**src/rtl/semis_cmp_pkg.sv**
```systemverilog
// semis_cmp_pkg: shared definitions for the comparator array.
//   MODE_CONT / MODE_ONESHOT : encodings of the mode input.
//   cnt_width()              : width of a debounce counter that can hold 0..filt.
package semis_cmp_pkg;

  localparam logic MODE_CONT    = 1'b0;
  localparam logic MODE_ONESHOT = 1'b1;

  // Counter only ever reaches filt-1, but sizing for filt keeps filt=1 at one bit.
  function automatic int unsigned cnt_width(input int unsigned filt);
    int unsigned w;
    w = $clog2(filt + 1);
    return (w < 1) ? 1 : w;
  endfunction

endpackage

```
**src/rtl/semis_cmp_chan.sv**
```systemverilog
// semis_cmp_chan: one comparator channel with hysteresis, debounce filter,
// one-shot hold and state-change pulse.
// Ports:
//   clk_i          clock
//   rst_i          synchronous active-high reset
//   sample_valid_i operands are sampled this cycle
//   a_i, b_i       unsigned operands
//   hyst_i         unsigned hysteresis
//   mode_i         MODE_CONT or MODE_ONESHOT
//   clr_i          clears state, filter count and hold (wins over a sample)
//   state_o        filtered comparison state
//   trip_o         one-cycle pulse after the state changed
module semis_cmp_chan
  import semis_cmp_pkg::*;
#(
  parameter int unsigned WIDTH  = 8,
  parameter int unsigned HYST_W = 4,
  parameter int unsigned FILT   = 3
) (
  input  logic              clk_i,
  input  logic              rst_i,
  input  logic              sample_valid_i,
  input  logic [WIDTH-1:0]  a_i,
  input  logic [WIDTH-1:0]  b_i,
  input  logic [HYST_W-1:0] hyst_i,
  input  logic              mode_i,
  input  logic              clr_i,
  output logic              state_o,
  output logic              trip_o
);

  // One spare bit over the widest sum, so a + hyst never wraps.
  localparam int unsigned ExtW = WIDTH + HYST_W + 1;
  localparam int unsigned CntW = cnt_width(FILT);
  localparam logic [CntW-1:0] CntLast = CntW'(FILT - 1);

  logic            s_q, s_d;
  logic            hold_q, hold_d;
  logic            trip_q, trip_d;
  logic [CntW-1:0] cnt_q, cnt_d;

  logic [ExtW-1:0] a_ext, b_ext, h_ext;
  logic            raw;
  logic            hold_active;

  always_comb begin
    a_ext = ExtW'(a_i);
    b_ext = ExtW'(b_i);
    h_ext = ExtW'(hyst_i);
    if (!s_q) begin
      raw = (a_ext > (b_ext + h_ext));
    end else begin
      raw = !((a_ext + h_ext) < b_ext);
    end
  end

  // A hold left over from one-shot mode is ignored once mode returns to continuous.
  assign hold_active = hold_q && (mode_i == MODE_ONESHOT);

  always_comb begin
    s_d    = s_q;
    cnt_d  = cnt_q;
    hold_d = hold_q;
    if (clr_i) begin
      s_d    = 1'b0;
      cnt_d  = '0;
      hold_d = 1'b0;
    end else begin
      if (mode_i == MODE_CONT) begin
        hold_d = 1'b0;
      end
      if (sample_valid_i && !hold_active) begin
        if (raw != s_q) begin
          // cnt_q counts earlier disagreeing samples; this one completes the run.
          if (cnt_q == CntLast) begin
            s_d   = raw;
            cnt_d = '0;
            if (raw && (mode_i == MODE_ONESHOT)) begin
              hold_d = 1'b1;
            end
          end else begin
            cnt_d = cnt_q + CntW'(1);
          end
        end else begin
          cnt_d = '0;
        end
      end
    end
    trip_d = (s_d != s_q);
  end

  always_ff @(posedge clk_i) begin
    if (rst_i) begin
      s_q    <= 1'b0;
      cnt_q  <= '0;
      hold_q <= 1'b0;
      trip_q <= 1'b0;
    end else begin
      s_q    <= s_d;
      cnt_q  <= cnt_d;
      hold_q <= hold_d;
      trip_q <= trip_d;
    end
  end

  assign state_o = s_q;
  assign trip_o  = trip_q;

endmodule

```
**src/rtl/semis_cmp_array.sv**
```systemverilog
// semis_cmp_array: NCH-channel clocked comparator array.
// Ports:
//   clk_i          clock
//   rst_i          synchronous active-high reset
//   sample_valid_i operands sampled this cycle (all channels)
//   op_a_i, op_b_i channel i operands at [i*WIDTH +: WIDTH]
//   hyst_i         hysteresis shared by all channels
//   en_i           per-channel output enable
//   mode_i         0 = continuous, 1 = one-shot (trip and hold)
//   clr_i          per-channel clear of filter, state and hold
//   cmp_out_o      filtered state gated by the registered enable
//   cmp_oe_o       registered enable
//   trip_o         one-cycle pulse per channel on state change (not gated)
module semis_cmp_array
  import semis_cmp_pkg::*;
#(
  parameter int unsigned NCH    = 4,
  parameter int unsigned WIDTH  = 8,
  parameter int unsigned FILT   = 3,
  parameter int unsigned HYST_W = 4
) (
  input  logic                 clk_i,
  input  logic                 rst_i,
  input  logic                 sample_valid_i,
  input  logic [NCH*WIDTH-1:0] op_a_i,
  input  logic [NCH*WIDTH-1:0] op_b_i,
  input  logic [HYST_W-1:0]    hyst_i,
  input  logic [NCH-1:0]       en_i,
  input  logic                 mode_i,
  input  logic [NCH-1:0]       clr_i,
  output logic [NCH-1:0]       cmp_out_o,
  output logic [NCH-1:0]       cmp_oe_o,
  output logic [NCH-1:0]       trip_o
);

  logic [NCH-1:0] en_q;
  logic [NCH-1:0] state;

  always_ff @(posedge clk_i) begin
    if (rst_i) begin
      en_q <= '0;
    end else begin
      en_q <= en_i;
    end
  end

  for (genvar i = 0; i < NCH; i++) begin : g_chan
    semis_cmp_chan #(
      .WIDTH  (WIDTH),
      .HYST_W (HYST_W),
      .FILT   (FILT)
    ) u_chan (
      .clk_i          (clk_i),
      .rst_i          (rst_i),
      .sample_valid_i (sample_valid_i),
      .a_i            (op_a_i[i*WIDTH +: WIDTH]),
      .b_i            (op_b_i[i*WIDTH +: WIDTH]),
      .hyst_i         (hyst_i),
      .mode_i         (mode_i),
      .clr_i          (clr_i[i]),
      .state_o        (state[i]),
      .trip_o         (trip_o[i])
    );
  end

  assign cmp_oe_o  = en_q;
  assign cmp_out_o = state & en_q;

endmodule

```
**config.mk**
```make
export PLATFORM = ihp-sg13g2
export DESIGN_NAME = semis_cmp_array
export DESIGN_NICKNAME = d
export VERILOG_FILES = /design/src/rtl/semis_cmp_pkg.sv /design/src/rtl/semis_cmp_chan.sv /design/src/rtl/semis_cmp_array.sv
export SDC_FILE = /design/constraint.sdc
export NUM_CORES = 1
export LEC_CHECK = 0
export ABC_CLOCK_PERIOD_IN_PS = 2250
export BUFFER_PORTS_ARGS = -buffer_cell sg13g2_buf_4
export CORE_ASPECT_RATIO = 0.7
export CORE_UTILIZATION = 45
export CTS_BUF_LIST = sg13g2_buf_4 sg13g2_buf_8
export DETAILED_ROUTE_END_ITERATION = 6
export PLACE_DENSITY_LB_ADDON = 0.1
export SETUP_SLACK_MARGIN = 0.3
export SYNTH_ARGS = -nofsm -noshare
export SYNTH_HDL_FRONTEND = slang
export SYNTH_SLANG_ARGS = --single-unit
```
**constraint.sdc**
```tcl
create_clock -name clk_i -period 2.25 [get_ports clk_i]
set_input_delay 0.3375 -clock clk_i [delete_from_list [all_inputs] [get_ports clk_i]]
set_output_delay 0.3375 -clock clk_i [all_outputs]
set_load 0.05 [all_outputs]
```
**ihp-sg13g2_excerpts/config.mk**
```make
# Some lines of ihp-sg13g2/config.mk
# The design's config.mk overrides what is set with ?=.
export DONT_USE_CELLS += \
sg13g2_lgcp_1 \
sg13g2_sighold \
sg13g2_slgcp_1 \
sg13g2_dfrbp_2
export MIN_ROUTING_LAYER    ?= Metal2
export MAX_ROUTING_LAYER    ?= Metal5
```
**ihp-sg13g2_excerpts/tech.lef**
```lef
# Some lines of ihp-sg13g2/lef/sg13g2_tech.lef
LAYER Metal1
  TYPE ROUTING ;
  DIRECTION HORIZONTAL ;
  PITCH 0.42 ;
  WIDTH 0.16 ;
END Metal1
LAYER Metal2
  TYPE ROUTING ;
  DIRECTION VERTICAL ;
  PITCH 0.48 ;
  WIDTH 0.20 ;
END Metal2
LAYER Metal3
  TYPE ROUTING ;
  DIRECTION HORIZONTAL ;
  PITCH 0.42 ;
  WIDTH 0.20 ;
END Metal3
LAYER Metal4
  TYPE ROUTING ;
  DIRECTION VERTICAL ;
  PITCH 0.48 ;
  WIDTH 0.20 ;
END Metal4
LAYER Metal5
  TYPE ROUTING ;
  DIRECTION HORIZONTAL ;
  PITCH 0.42 ;
  WIDTH 0.20 ;
END Metal5
# Some lines of ihp-sg13g2/lef/sg13g2_stdcell.lef
SITE CoreSite
  CLASS CORE ;
  SIZE 0.48 BY 3.78 ;
END CoreSite
```
**ihp-sg13g2_excerpts/setRC.tcl**
```tcl
# Some lines of ihp-sg13g2/setRC.tcl
# Resistance in kohm and capacitance in pF, per um of wire. Final timing uses extracted values instead.
set_layer_rc -layer Metal2 -resistance 2.53519E-03 -capacitance 1.69121E-04
set_layer_rc -layer Metal3 -resistance 1.54329E-03 -capacitance 1.82832E-04
set_layer_rc -layer Metal4 -resistance 6.31424E-04 -capacitance 1.66454E-04
set_layer_rc -layer Metal5 -resistance 6.84051E-04 -capacitance 8.57431E-05
set_wire_rc -signal -resistance 2.07259E-03 -capacitance 1.73072E-04
set_wire_rc -clock -resistance 2.48603E-03 -capacitance 1.44812E-04
```
**ihp-sg13g2_excerpts/cells.lib**
```liberty
/* An excerpt, not the whole library; the values are those that the flow read. Cells: for some kinds
   of gate, the type with the most total area after synthesis of run 1. It also covers part of the
   worst setup path after synthesis of run 1. Delay tables are given for some arcs of that path, cut
   to the rows and columns near its slews and loads. Of an arc's conditions, only those that set its
   delay on the path are kept. Further tables are examples, with their first few index points only.
   Other cells, attributes and tables are omitted. */
/* ihp-sg13g2/lib/sg13g2_stdcell_typ_1p20V_25C.lib */
library (sg13g2_stdcell_typ_1p20V_25C) {
  delay_model : table_lookup;
  capacitive_load_unit (1,pf);
  leakage_power_unit : "1pW";
  time_unit : "1ns";
  voltage_unit : "1V";
  nom_temperature : 25;
  nom_voltage : 1.2;
  operating_conditions (sg13g2_stdcell_typ_1p20V_25C) {
    process : 1;
    temperature : 25;
    voltage : 1.2;
  }
  power_lut_template (POWER_7x7ds1) {
    variable_1 : input_transition_time;
    variable_2 : total_output_net_capacitance;
  }
  lu_table_template (TIMING_DELAY_7x7ds1) {
    variable_1 : input_net_transition;
    variable_2 : total_output_net_capacitance;
  }
  power_lut_template (passive_POWER_7x1ds1) {
    variable_1 : input_transition_time;
  }
  cell (sg13g2_a21oi_1) {
    area : 9.072;
    cell_leakage_power : 114.477;
    pin (Y) {
      direction : "output";
      function : "!((A1*A2)+B1)";
      max_capacitance : 0.3;
    }
    pin (A1) {
      direction : "input";
      capacitance : 0.00301392;
    }
    pin (A2) {
      direction : "input";
      capacitance : 0.00304949;
    }
    pin (B1) {
      direction : "input";
      capacitance : 0.00287829;
    }
  }
  cell (sg13g2_a221oi_1) {
    area : 14.5152;
    pin (Y) {
      direction : "output";
      function : "!((A1*A2)+(B1*B2)+C1)";
      max_capacitance : 0.3;
      timing () {
        related_pin : "B1";
        timing_sense : negative_unate;
        timing_type : combinational;
        when : "(A1 * !A2 * B2 * !C1)";
        cell_rise (TIMING_DELAY_7x7ds1) {
          index_1 ("0.0186, 0.0966, 0.174");
          index_2 ("0.001, 0.0234");
          values ( \
            "0.0954356, 0.296232", \
            "0.122105, 0.32595", \
            "0.141586, 0.351917" \
          );
        }
      }
      timing () {
        related_pin : "C1";
        timing_sense : negative_unate;
        timing_type : combinational;
        when : "(!A1 * !A2 * B1 * !B2)";
        cell_fall (TIMING_DELAY_7x7ds1) {
          index_1 ("0.0186, 0.0966");
          index_2 ("0.001, 0.0234");
          values ( \
            "0.0251661, 0.0766591", \
            "0.0502462, 0.123242" \
          );
        }
      }
    }
    pin (A1) {
      direction : "input";
      capacitance : 0.00296655;
    }
    pin (A2) {
      direction : "input";
      capacitance : 0.00300247;
    }
    pin (B1) {
      direction : "input";
      capacitance : 0.00292453;
    }
    pin (B2) {
      direction : "input";
      capacitance : 0.00302059;
    }
    pin (C1) {
      direction : "input";
      capacitance : 0.0028559;
    }
  }
  cell (sg13g2_buf_8) {
    area : 23.5872;
    pin (X) {
      direction : "output";
      function : "A";
      max_capacitance : 2.4;
      timing () {
        related_pin : "A";
        timing_sense : positive_unate;
        timing_type : combinational;
        cell_fall (TIMING_DELAY_7x7ds1) {
          index_1 ("0.0186, 0.0966");
          index_2 ("0.001, 0.1872");
          values ( \
            "0.0630408, 0.128584", \
            "0.100198, 0.166951" \
          );
        }
      }
    }
    pin (A) {
      direction : "input";
      capacitance : 0.00856578;
    }
  }
  cell (sg13g2_dfrbpq_1) {
    area : 48.9888;
    cell_leakage_power : 510.516;
    pin (Q) {
      direction : "output";
      function : "IQ";
      max_capacitance : 0.3;
    }
    pin (CLK) {
      direction : "input";
      capacitance : 0.00276968;
      internal_power () {
        rise_power (passive_POWER_7x1ds1) {
          index_1 ("0.0186, 0.0966");
          values ( \
            "0.0110468, 0.0106605" \
          );
        }
      }
    }
    pin (D) {
      direction : "input";
      capacitance : 0.00141962;
    }
    pin (RESET_B) {
      direction : "input";
      capacitance : 0.00508666;
    }
    ff (IQ,IQN) {
      clear : "RESET_B'";
      clocked_on : "CLK";
      next_state : "D";
    }
  }
  cell (sg13g2_nand2_1) {
    area : 7.2576;
    cell_leakage_power : 81.2456;
    pin (Y) {
      direction : "output";
      function : "!(A*B)";
      max_capacitance : 0.3;
    }
    pin (A) {
      direction : "input";
      capacitance : 0.00288593;
    }
    pin (B) {
      direction : "input";
      capacitance : 0.00297812;
    }
  }
  cell (sg13g2_nand3b_1) {
    area : 12.7008;
    pin (Y) {
      direction : "output";
      function : "!(!A_N*B*C)";
      max_capacitance : 0.3;
      timing () {
        related_pin : "A_N";
        timing_sense : positive_unate;
        timing_type : combinational;
        cell_fall (TIMING_DELAY_7x7ds1) {
          index_1 ("0.0186, 0.0966");
          index_2 ("0.001, 0.0234, 0.039");
          values ( \
            "0.0761481, 0.214057, 0.307378", \
            "0.107709, 0.245637, 0.339225" \
          );
        }
      }
    }
    pin (A_N) {
      direction : "input";
      capacitance : 0.00222256;
    }
    pin (B) {
      direction : "input";
      capacitance : 0.00297309;
    }
    pin (C) {
      direction : "input";
      capacitance : 0.00298984;
    }
  }
  cell (sg13g2_nor2_1) {
    area : 7.2576;
    pin (Y) {
      direction : "output";
      function : "!(A+B)";
      max_capacitance : 0.3;
      timing () {
        related_pin : "A";
        timing_sense : negative_unate;
        timing_type : combinational;
        cell_fall (TIMING_DELAY_7x7ds1) {
          index_1 ("0.174, 0.3294, 0.6408");
          index_2 ("0.001, 0.0234, 0.039");
          values ( \
            "0.0665129, 0.158645, 0.202051", \
            "0.0866908, 0.21205, 0.267323", \
            "0.113926, 0.290583, 0.365769" \
          );
        }
      }
    }
    pin (A) {
      direction : "input";
      capacitance : 0.00304068;
    }
    pin (B) {
      direction : "input";
      capacitance : 0.00291906;
    }
  }
  cell (sg13g2_o21ai_1) {
    area : 9.072;
    cell_leakage_power : 126.64;
    pin (Y) {
      direction : "output";
      function : "!((A1+A2)*B1)";
      max_capacitance : 0.3;
      internal_power () {
        related_pin : "B1";
        rise_power (POWER_7x7ds1) {
          index_1 ("0.0186, 0.0966, 0.174");
          index_2 ("0.001, 0.0234");
          values ( \
            "0.00172614, 0.00224959", \
            "0.00156982, 0.00200902", \
            "0.00172095, 0.00186158" \
          );
        }
      }
    }
    pin (A1) {
      direction : "input";
      capacitance : 0.00337155;
    }
    pin (A2) {
      direction : "input";
      capacitance : 0.0033406;
    }
    pin (B1) {
      direction : "input";
      capacitance : 0.00320963;
    }
  }
  cell (sg13g2_or4_1) {
    area : 14.5152;
    pin (X) {
      direction : "output";
      function : "(A+B+C+D)";
      max_capacitance : 0.3;
      timing () {
        related_pin : "C";
        timing_sense : positive_unate;
        timing_type : combinational;
        cell_fall (TIMING_DELAY_7x7ds1) {
          index_1 ("0.0186, 0.0966");
          index_2 ("0.001, 0.0234");
          values ( \
            "0.166238, 0.252877", \
            "0.191865, 0.279143" \
          );
        }
      }
    }
    pin (A) {
      direction : "input";
      capacitance : 0.00258785;
    }
    pin (B) {
      direction : "input";
      capacitance : 0.00249715;
    }
    pin (C) {
      direction : "input";
      capacitance : 0.00246439;
    }
    pin (D) {
      direction : "input";
      capacitance : 0.00238229;
    }
  }
  cell (sg13g2_xnor2_1) {
    area : 14.5152;
    pin (Y) {
      direction : "output";
      function : "!(A^B)";
      max_capacitance : 0.3;
      timing () {
        related_pin : "A";
        timing_sense : non_unate;
        timing_type : combinational;
        cell_rise (TIMING_DELAY_7x7ds1) {
          index_1 ("0.0186, 0.0966");
          index_2 ("0.001, 0.0234");
          values ( \
            "0.0543961, 0.186415", \
            "0.0819378, 0.218583" \
          );
        }
      }
    }
    pin (A) {
      direction : "input";
      capacitance : 0.00562179;
    }
    pin (B) {
      direction : "input";
      capacitance : 0.00508831;
    }
  }
}
```
== Yosys cells after proc, flatten, opt, wreduce, memory -nomap -nowiden ==
Cells that the tools add are included.
Storage, ports and cells
  flip-flop bits (word level): 24
  bits of input ports: 80
  output and inout bits: 12
  logic and storage cells: 122
Operators by class
  add/subtract/negate cells: 12
  magnitude comparators: 8
  equal/unequal tests: 12
  muxes and demuxes: 48
  bitwise gates (word level): 1
  reductions and logical operators: 24
Operator list (count)
  8-bit by 4-bit adder with 9-bit output: 8
  8-bit by 13-bit greater-than comparator with 1-bit output: 4
  13-bit by 8-bit < comparator with 1-bit output: 4
  1-bit two-way mux: 40
  2-bit two-way mux: 8
  1-bit logical AND: 12
  2-bit by 1-bit adder with 2-bit output (second input constant): 4
  2-bit == test (second input constant): 4
  1-bit logical NOT: 8
  1-bit != test: 8
  2-bit OR reduction: 4
  4-bit bitwise AND: 1

== Depth between registers and ports, before layout ==
Gate-level depths: netlist of run 1.
  depth in word-level cells: 9
  depth in mapped cells: 14
  gate-level depth less buffers: 11

== By module ==
Synthesis of run 1 repeated with hierarchy kept, for this count alone.
Unflattened totals
  cell total of the unflattened synthesis: 809
  area total of the unflattened synthesis: 8693.7 µm²
Modules (own cells, without submodules)
  semis_cmp_chan: times used 4, cells an instance 199, area an instance 2104.5 µm², seq. area each 244.9 µm²
  semis_cmp_array: times used 1, cells an instance 13, area an instance 275.8 µm², seq. area each 196.0 µm²

== Worst setup path after synthesis of run 1 ==
Ideal clock, no wire load.
  path kind: input port to flip-flop
  start: input port hyst_i[0]
  end: register g_chan[1].u_chan.s_q
  setup time: 0.121 ns
  arrival: 1.736 ns
  required time: 2.129 ns
  setup slack: 0.393 ns
  stages on the path: 12
  path buffers: 1
  cells stage by stage: buf_8 -> a21o_1 -> a221oi_1 -> nor2_1 -> xnor2_1 -> a221oi_1 -> or4_1 -> a22oi_1 -> a221oi_1 -> nand3b_1 -> a21o_1 -> a21oi_2
On the way
  cells in the longest elaborated chain, start to end: 8
  elaborated cells between the ends (all ways): 11
  those cells by class: add/sub (2); order compare (2); eq/ne (1); mux (5); reduce/logical (1)
Ends and longest elaborated chain
  start, declared: RTL line semis_cmp_array.sv:27  | input logic [HYST_W-1:0] hyst_i,
  8-bit by 4-bit adder with 9-bit output: RTL line semis_cmp_chan.sv:53  | raw = !((a_ext + h_ext) < b_ext);
  13-bit by 8-bit < comparator with 1-bit output: RTL line semis_cmp_chan.sv:53
  1-bit logical NOT: RTL line semis_cmp_chan.sv:53
  1-bit two-way mux (*): RTL line semis_cmp_chan.sv:50  | if (!s_q) begin
  1-bit two-way mux or 1-bit != test (tied branches): RTL line semis_cmp_chan.sv:75, semis_cmp_chan.sv:73
  1-bit two-way mux (*): RTL line semis_cmp_chan.sv:73  | if (raw != s_q) begin
  1-bit two-way mux (*): RTL line semis_cmp_chan.sv:72  | if (sample_valid_i && !hold_active) begin
  1-bit two-way mux (*): RTL line semis_cmp_chan.sv:64  | if (clr_i) begin
  end signal, assigned: RTL line semis_cmp_chan.sv:94  | s_q <= 1'b0;
  end signal, assigned: RTL line semis_cmp_chan.sv:99  | s_q <= s_d;
  end, declared: RTL line semis_cmp_chan.sv:37  | logic s_q, s_d;
Mark *: on every way between the ends. The rest lies on a longest branch, timed or not.
A chain may end at the register's enable or synchronous reset.

== Worst setup path in the final report of run 1 ==
  start: input port hyst_i[0]
  end: register g_chan[2].u_chan.hold_q
On the way
  cells in the longest elaborated chain, start to end: 9
  elaborated cells between the ends (all ways): 12
  those cells by class: add/sub (2); order compare (2); eq/ne (1); mux (5); reduce/logical (2)
Ends and longest elaborated chain
  8-bit by 4-bit adder with 9-bit output: RTL line semis_cmp_chan.sv:53
  13-bit by 8-bit < comparator with 1-bit output: RTL line semis_cmp_chan.sv:53
  1-bit logical NOT: RTL line semis_cmp_chan.sv:53
  1-bit two-way mux (*): RTL line semis_cmp_chan.sv:50
  1-bit logical AND: RTL line semis_cmp_chan.sv:78  | if (raw && (mode_i == MODE_ONESHOT)) begin
  1-bit two-way mux: RTL line semis_cmp_chan.sv:78
  1-bit two-way mux: RTL line semis_cmp_chan.sv:75  | if (cnt_q == CntLast) begin
  1-bit two-way mux (*): RTL line semis_cmp_chan.sv:73
  1-bit two-way mux (*): RTL line semis_cmp_chan.sv:72
  end signal, assigned: RTL line semis_cmp_chan.sv:101  | hold_q <= hold_d;
  end, declared: RTL line semis_cmp_chan.sv:38  | logic hold_q, hold_d;
Marked as above.

== Cells and area after synthesis of run 1, for the excerpt's cell types ==
Instances and area
  dfrbpq_1: count 24, total area 1175.7 µm²
  o21ai_1: count 71, total area 644.1 µm²
  nand2_1: count 73, total area 529.8 µm²
  a21oi_1: count 53, total area 480.8 µm²
  xnor2_1: count 30, total area 435.5 µm²
  nor2_1: count 54, total area 391.9 µm²
  a221oi_1: count 25, total area 362.9 µm²
  buf_8: count 9, total area 212.3 µm²
  nand3b_1: count 9, total area 114.3 µm²
  or4_1: count 6, total area 87.1 µm²
  types not in the excerpt (27): count 331, total area 3152.7 µm²
  total: count 685, total area 7587.1 µm²

== Cell delays on the worst setup path before layout of run 1 ==
Ideal clock, no wire load.
Start of the path
  path kind: input port to flip-flop
  input arrival: 0.3375 ns
Arcs
  buf_8: arc A->X, transitions fall->fall, input transition 0.0000 ns, output load 0.0288 pF, cell delay 0.0639 ns, output arrival 0.4014 ns
  a21o_1: arc A1->X, transitions fall->fall, input transition 0.0257 ns, output load 0.0059 pF, cell delay 0.1088 ns, output arrival 0.5102 ns
  a221oi_1: arc B1->Y, transitions fall->rise, input transition 0.0360 ns, output load 0.0129 pF, cell delay 0.2085 ns, output arrival 0.7187 ns
  nor2_1: arc A->Y, transitions rise->fall, input transition 0.2283 ns, output load 0.0056 pF, cell delay 0.0948 ns, output arrival 0.8135 ns
  xnor2_1: arc A->Y, transitions fall->rise, input transition 0.0650 ns, output load 0.0122 pF, cell delay 0.1384 ns, output arrival 0.9519 ns
  a221oi_1: arc A2->Y, transitions rise->fall, input transition 0.1375 ns, output load 0.0024 pF, cell delay 0.1078 ns, output arrival 1.0597 ns
  or4_1: arc C->X, transitions fall->fall, input transition 0.0751 ns, output load 0.0029 pF, cell delay 0.1922 ns, output arrival 1.2519 ns
  a22oi_1: arc B1->Y, transitions fall->rise, input transition 0.0419 ns, output load 0.0029 pF, cell delay 0.0777 ns, output arrival 1.3296 ns
  a221oi_1: arc C1->Y, transitions rise->fall, input transition 0.0682 ns, output load 0.0022 pF, cell delay 0.0446 ns, output arrival 1.3742 ns
  nand3b_1: arc A_N->Y, transitions fall->fall, input transition 0.0639 ns, output load 0.0116 pF, cell delay 0.1595 ns, output arrival 1.5337 ns
  a21o_1: arc A1->X, transitions fall->fall, input transition 0.1237 ns, output load 0.0060 pF, cell delay 0.1434 ns, output arrival 1.6771 ns
  a21oi_2: arc A2->Y, transitions fall->rise, input transition 0.0366 ns, output load 0.0014 pF, cell delay 0.0586 ns, output arrival 1.7357 ns
At the end point
  arrival: 1.7357 ns
  required time: 2.1286 ns
  setup slack: 0.3929 ns

==> impl_metrics.toml, run 1 <==
[routing]
dr.pass1.iters = 5
drt_iter0_markers = 301
vias = 5057
wl_per_cell_um = 21.9
wl_metal4_um = 906
wl_metal2_um = 9530
route.detailed.drc = 0
drt-vias-per-instance = 6.22
ant_nets = 0
postRouteWirelength_um = 17800
wl_metal3_um = 7370

[worst_setup_path]
reg2regPathDepth = 7
cp_num_buf_inv = 5
worstPathCellList = "buf_16 -> buf_16 -> nand3_1 -> a221oi_1 -> buf_2 -> buf_1 -> or3_1 -> nand2_2 -> or4_1 -> a22oi_1 -> a21oi_1 -> o21ai_1 -> nand2b_2 -> buf_1 -> a21oi_2 -> nor3_1"
r2r_slack_ns = 1.13
worstReg2RegStart = "g_chan[1].u_chan.state_o$_SDFF_PP0_"
max_stage_delay_ns = 0.21
slowest_stage = "or4_1"
startpoint = "hyst_i[0]"
startpoint_type = "input pin"
cp.required_ns = 2.27
cp_max_fo = 7
path_depth = 16
setup.worst_path.end = "g_chan[2].u_chan.hold_q$_SDFF_PP0_"
criticalPathCategory = "input pin to flip-flop"
arrival_ns = 2.00
end_kind = "flip-flop"
reg2reg_to = "g_chan[1].u_chan.hold_q$_SDFF_PP0_"
cp_top_family = "compound AO/OA/AOI/OAI gates"

[timing]
hold_viol_final = 0
fin_setup_tns_ns = 0
fmax_mhz = 505
setup_viol = 0
fin_skew_ns = 0.00225
finalCriticalPeriod_ns = 1.98
drv_fanout = 0
rsz0062_at_grt = "yes"
slew_viol_final = 0
slew_headroom = 0.859
fin_crit_sh = 0.879
tightest_slew_ns = 0.353
setup_slack_ns = 0.271

[floorplanning]
die_w_um = 190
design.die.area_um2 = 27300
die_y_um = 144
io_pins = 92
initial_core_util = 0.464
core-area_um2 = 16400
rows = 28
num_tap_cells = 0

[clocking]
cts_tree = "built"
clk_latency_ns = 0.14
root_buffer = "buf_8"
htree_levels = 2
cts_buffers = 5
cts_hold_buf = 0
clkTransAtPathRegs_ns = 0.03
cts.sinks = 24
cts_buffer_depth = 2

[placed_design]
gp_congestion = 0.504
portBuffers = 91
place_inst = 781
dp_slack_ns = 0.0219
dpl.hpwl_um = 14800

[min_path]
holdCritPathClass = "flip-flop to flip-flop"

[run_status]
status = "completed"

[pwr]
power_frac_seq = 0.398
sw_frac_of_total = 0.299
pwr-share-clk = 0.182
power.density_nw_per_um2 = 159
combPwrFrac = 0.420
p_switching_mw = 0.443
intPower_mw = 1.04
vdd_drop_max_mv = 3.05
p_leak_nw = 489

[global_route]
grt_pass1_vias = 4765
grt-ovfl-total = 0
antenna_found_initial = 0
grt_max_degree = 9
grt_use_total = 0.0848
grt_pass1_wl_um = 28100

[logic_synthesis]
synth_area_leaders = "dfrbpq_1 (15%), o21ai_1 (8.5%), nand2_1 (7.0%)"
yosys.area.top_type = "dfrbpq_1"
synth_common_cells = "nand2_1 (73), o21ai_1 (71), inv_1 (58), nor2_1 (54), a21oi_1 (53)"
ys_seq_area_frac = 0.155
syn-cell-area_um2 = 7590
yosys_warnings = 1
synth_cell_types = 37
syn_inst = 685
synth_top_area_frac = 0.155
yosysMostFrequentCell = "nand2_1"
syn_avg_cell_area_um2 = 11.1
synth_ff_type = "dfrbpq_1"
ys_seq_elements = 24

[layout]
multi_input_area_um2 = 5640
insertedDiodeCount = 0
area_growth_pct = 23.0
regArea_um2 = 1180
nets = 895
fin_cells = 813
fill_cells = 973
drive_gt1_frac = 0.172

[job]
timing.max_cap.violations = 0
power groups by stage:
stage,combinational (mW),clock (mW),sequential [mW]
after detailed placement,0.566,0,0.595
after global routing,0.688,0.299,0.590
after global placement,0.545,0,0.595
final,0.623,0.269,0.590
after floorplan,0.398,0,0.600
after CTS,0.577,0.279,0.590
registers in the layout, indices dropped and copies added (netlist names):
signal / flops
g_chan.u_chan.cnt_q: 8
cmp_oe_o: 4
g_chan.u_chan.hold_q: 4
g_chan.u_chan.state_o: 4
g_chan.u_chan.trip_o: 4
cell families after synthesis:
logic type | Yosys count | share of synthesized area
and+or+nand+nor | 317 | 0.377
other | 1 | 0.000957
xor gates and xnor gates | 40 | 0.0765
buffers and inverters | 101 | 0.109
AOI/OAI and AO/OA | 201 | 0.280
muxes | 1 | 0.00239
DFF | 24 | 0.155
layer usage:
layer   GRT usage  part of all wire
Metal3      0.129              0.41
Metal5          0                 0
Metal2      0.218              0.54
Metal4    0.00546             0.051
how the worst min path moves through the flow:
stage	cells past startpoint	end	slack, ns	startpoint
floorplan	2	g_chan[2].u_chan.hold_q$_SDFF_PP0_	0.26	g_chan[2].u_chan.hold_q$_SDFF_PP0_
global placement	2	g_chan[1].u_chan.hold_q$_SDFF_PP0_	0.28	g_chan[1].u_chan.hold_q$_SDFF_PP0_
detailed placement	2	g_chan[2].u_chan.hold_q$_SDFF_PP0_	0.29	g_chan[2].u_chan.hold_q$_SDFF_PP0_
CTS	2	g_chan[2].u_chan.hold_q$_SDFF_PP0_	0.30	g_chan[2].u_chan.hold_q$_SDFF_PP0_
global route	2	g_chan[2].u_chan.hold_q$_SDFF_PP0_	0.30	g_chan[2].u_chan.hold_q$_SDFF_PP0_
finish	2	g_chan[2].u_chan.hold_q$_SDFF_PP0_	0.29	g_chan[2].u_chan.hold_q$_SDFF_PP0_
timing repair:
| action | in CTS | in global routing |
|---|---|---|
| endpoints found under the setup margin | 8 | 20 |
| gates resized for setup | 7 | 28 |
| pin swaps | 16 | 68 |
| setup buffers | 6 | 21 |
worst min-delay path, cell delays in order, from the launching register on:
cell	delay, ns
dfrbpq_1	0.19
a21oi_2	0.04
nor3_1	0.03
stage by stage:
| step | cell area (µm²) | power [mW] | util | hold slack [ns] |
|---|---|---|---|---|
| after floorplan | 7750 | 0.998 | - | 0.264 |
| after global placement | 8760 | 1.14 | 0.535 | 0.280 |
| after detailed placement | 8760 | 1.16 | 0.535 | 0.285 |
| after CTS | 8960 | 1.45 | 0.548 | 0.296 |
| after global routing | 9340 | 1.58 | 0.571 | 0.302 |
| final | 9340 | 1.48 | 0.571 | 0.288 |
cells in the final DEF (no fill, tap or decap), types with 13 or more instances in the layout:
cell type,netlist,final
buf_4,5,87
o21ai_1,71,71
nand2_1,73,70
inv_1,58,57
nor2_1,54,51
a21oi_1,53,50
buf_1,22,34
xnor2_1,30,30
nor3_1,32,30
nand3_1,28,28
a21o_1,26,26
a221oi_1,25,25
dfrbpq_1,24,24
tiehi,1,24
nand2b_1,23,23
a22oi_1,20,20
and2_1,16,16
nor2b_1,16,16
or2_1,15,15
nand4_1,14,14
buf_2,7,13
final cells by class:
type | instances | area share
multi-input cells | 559 | 0.605
repair buffers | 143 | 0.204
flip-flops and latches | 24 | 0.126
inverters | 58 | 0.0340
tie cells | 24 | 0.0187
clock buffers | 5 | 0.0126
Note: power is estimated with default switching activity, not from simulation.
==> inputs of run 2 (changes only) <==
--- a/config.mk
+++ b/config.mk
@@ -12,6 +12,7 @@
 export CTS_BUF_LIST = sg13g2_buf_4 sg13g2_buf_8
 export DETAILED_ROUTE_END_ITERATION = 6
 export PLACE_DENSITY_LB_ADDON = 0.1
+export REMOVE_ABC_BUFFERS = 1
 export SETUP_SLACK_MARGIN = 0.3
 export SYNTH_ARGS = -nofsm -noshare
 export SYNTH_HDL_FRONTEND = slang
==> run 2 against run 1 <==
Against the previous run:
- sequential power hardly changed
- utilization down 0.47 points
- sequential share of layout area rose by 0.10 points
- clock skew about the same
- cell area decreased by 0.82%
- routed wire length down 1.9%
- via count decreased by 1.4%
- largest cell class unchanged
==> impl_metrics.toml, run 2 (synthesis gave the netlist of run 1 again) <==
[routing]
dr.pass1.iters = 5
wl_metal2_um = 9000
wl_metal3_um = 8020
maxUsedRoutingLayer = "Metal5"
wl_metal4_um = 434
wl_per_cell_um = 21.6
drt_iter0_markers = 412
route.detailed.drc = 0
vias = 4987
ant_nets = 0
postRouteWirelength_um = 17500
drt-vias-per-instance = 6.17

[floorplanning]
die_y_um = 144
initial_core_util = 0.464
design.die.area_um2 = 27300
die_w_um = 190
num_tap_cells = 0
io_pins = 92
core-area_um2 = 16400
rows = 28

[placed_design]
dpl.hpwl_um = 14500
place_inst = 781
gp_congestion = 0.509
portBuffers = 91

[min_path]
holdCritPathClass = "flip-flop to flip-flop"
min_path_cells = 2

[timing]
drv_fanout = 0
hold_viol_final = 0
setup_viol = 0
fin_skew_ns = 0.00221
tightest_slew_ns = 0.389
finalCriticalPeriod_ns = 2.02
fin_crit_sh = 0.897
fmax_mhz = 495
fin_setup_tns_ns = 0
rsz0062_at_grt = "yes"
slew_viol_final = 0
slew_headroom = 0.845

[clocking]
cts_buffer_depth = 2
htree_levels = 2
cts_tree = "built"
cts_hold_buf = 0
clkTransAtPathRegs_ns = 0.03
cts.sinks = 24
clk_latency_ns = 0.14
root_buffer = "buf_8"
cts_buffers = 5

[worst_setup_path]
reg2regPathDepth = 7
startpoint_type = "input pin"
end_kind = "flip-flop"
cp_max_fo = 6
arrival_ns = 2.04
criticalPathCategory = "input pin to flip-flop"
cp.required_ns = 2.27
r2r_slack_ns = 1.16

[pwr]
p_switching_mw = 0.446
p_leak_nw = 494
combPwrFrac = 0.413
intPower_mw = 1.03
sw_frac_of_total = 0.302
power_frac_seq = 0.399
vdd_drop_max_mv = 3.95
total_power_mw = 1.48
pwr-share-clk = 0.188
power.density_nw_per_um2 = 159

[layout]
mostFrequentLayoutCells = "buf_4 (91), nand2_1 (72), o21ai_1 (71)"
final_common_cell = "buf_4"
largest_register_ff_count = 8
insertedDiodeCount = 0
fin_cells = 808
nets = 890
drive_gt1_frac = 0.168
area_growth_pct = 22.0
top_register = "g_chan.u_chan.cnt_q"

[global_route]
grt_pass1_wl_um = 28400
grt_max_degree = 9
grt_use_total = 0.0850
grt-ovfl-total = 0
antenna_found_initial = 0
grt_pass1_vias = 4872

[job]
timing.max_cap.violations = 0

[run_status]
status = "completed"
[run 2: cell types whose count changed in the layout (fill, tap and decap cells not counted), sizes merged]
cell  delta
buf      -5
[run 2: worst max-delay path, stage by stage]
cell	delay, ns
buf_4	0.07
a21o_2	0.14
a221oi_1	0.35
nor3_2	0.14
o21ai_1	0.19
o21ai_1	0.08
a221oi_1	0.20
a22oi_1	0.13
nor3_2	0.15
o21ai_1	0.13
nand3_1	0.06
a21oi_1	0.06
[run 2: stage by stage]
stage | worst slack, ns | hold WS (ns) | util | cell area [µm²]
2_1_floorplan | 0.438 | 0.264 | - | 7250
3_3_place_gp | 0.146 | 0.282 | 0.536 | 8760
3_5_place_dp | 0.0229 | 0.284 | 0.536 | 8760
4_1_cts | 0.291 | 0.291 | 0.550 | 9000
5_1_grt | 0.130 | 0.312 | 0.566 | 9260
6_report | 0.232 | 0.293 | 0.566 | 9260
[run 2: path summary, 6_finish.rpt]
| kind | from | to |
|---|---|---|
| min reg2reg | g_chan[3].u_chan.hold_q$_SDFF_PP0_ | g_chan[3].u_chan.hold_q$_SDFF_PP0_ |
| min | g_chan[3].u_chan.hold_q$_SDFF_PP0_ | g_chan[3].u_chan.hold_q$_SDFF_PP0_ |
| max reg2reg | g_chan[1].u_chan.state_o$_SDFF_PP0_ | g_chan[1].u_chan.hold_q$_SDFF_PP0_ |
| max | op_a_i[0] | g_chan[0].u_chan.cnt_q[1]$_SDFFE_PP0P_ |
[run 2: timing repair]
action,CTS,global route
setup endpoints to repair,10,20
gates resized for setup,8,23
pin swaps,15,33
setup buffers,9,13
[run 2: routing by layer]
layer,track usage,vias up
Metal5,0,-
Metal4,0,3
Metal3,0.139,132
Metal2,0.210,2223
Metal1,-,2629
[run 2: final cells by class]
cell class                 instances  area (µm²)
fill                             964        7100
multi-input combinational        559        5640
timing repair buffer             138        1830
sequential                        24        1180
inverter                          58         319
tie                               24         174
clock buffer                       5         118
[run 2: power groups by stage]
stage          clock (mW)  sequential [mW]  combinational (mW)
6_report            0.278            0.590               0.609
5_1_grt             0.309            0.590               0.675
4_1_cts             0.288            0.589               0.578
3_5_place_dp            0            0.595               0.565
3_3_place_gp            0            0.595               0.552
2_1_floorplan           0            0.600               0.340
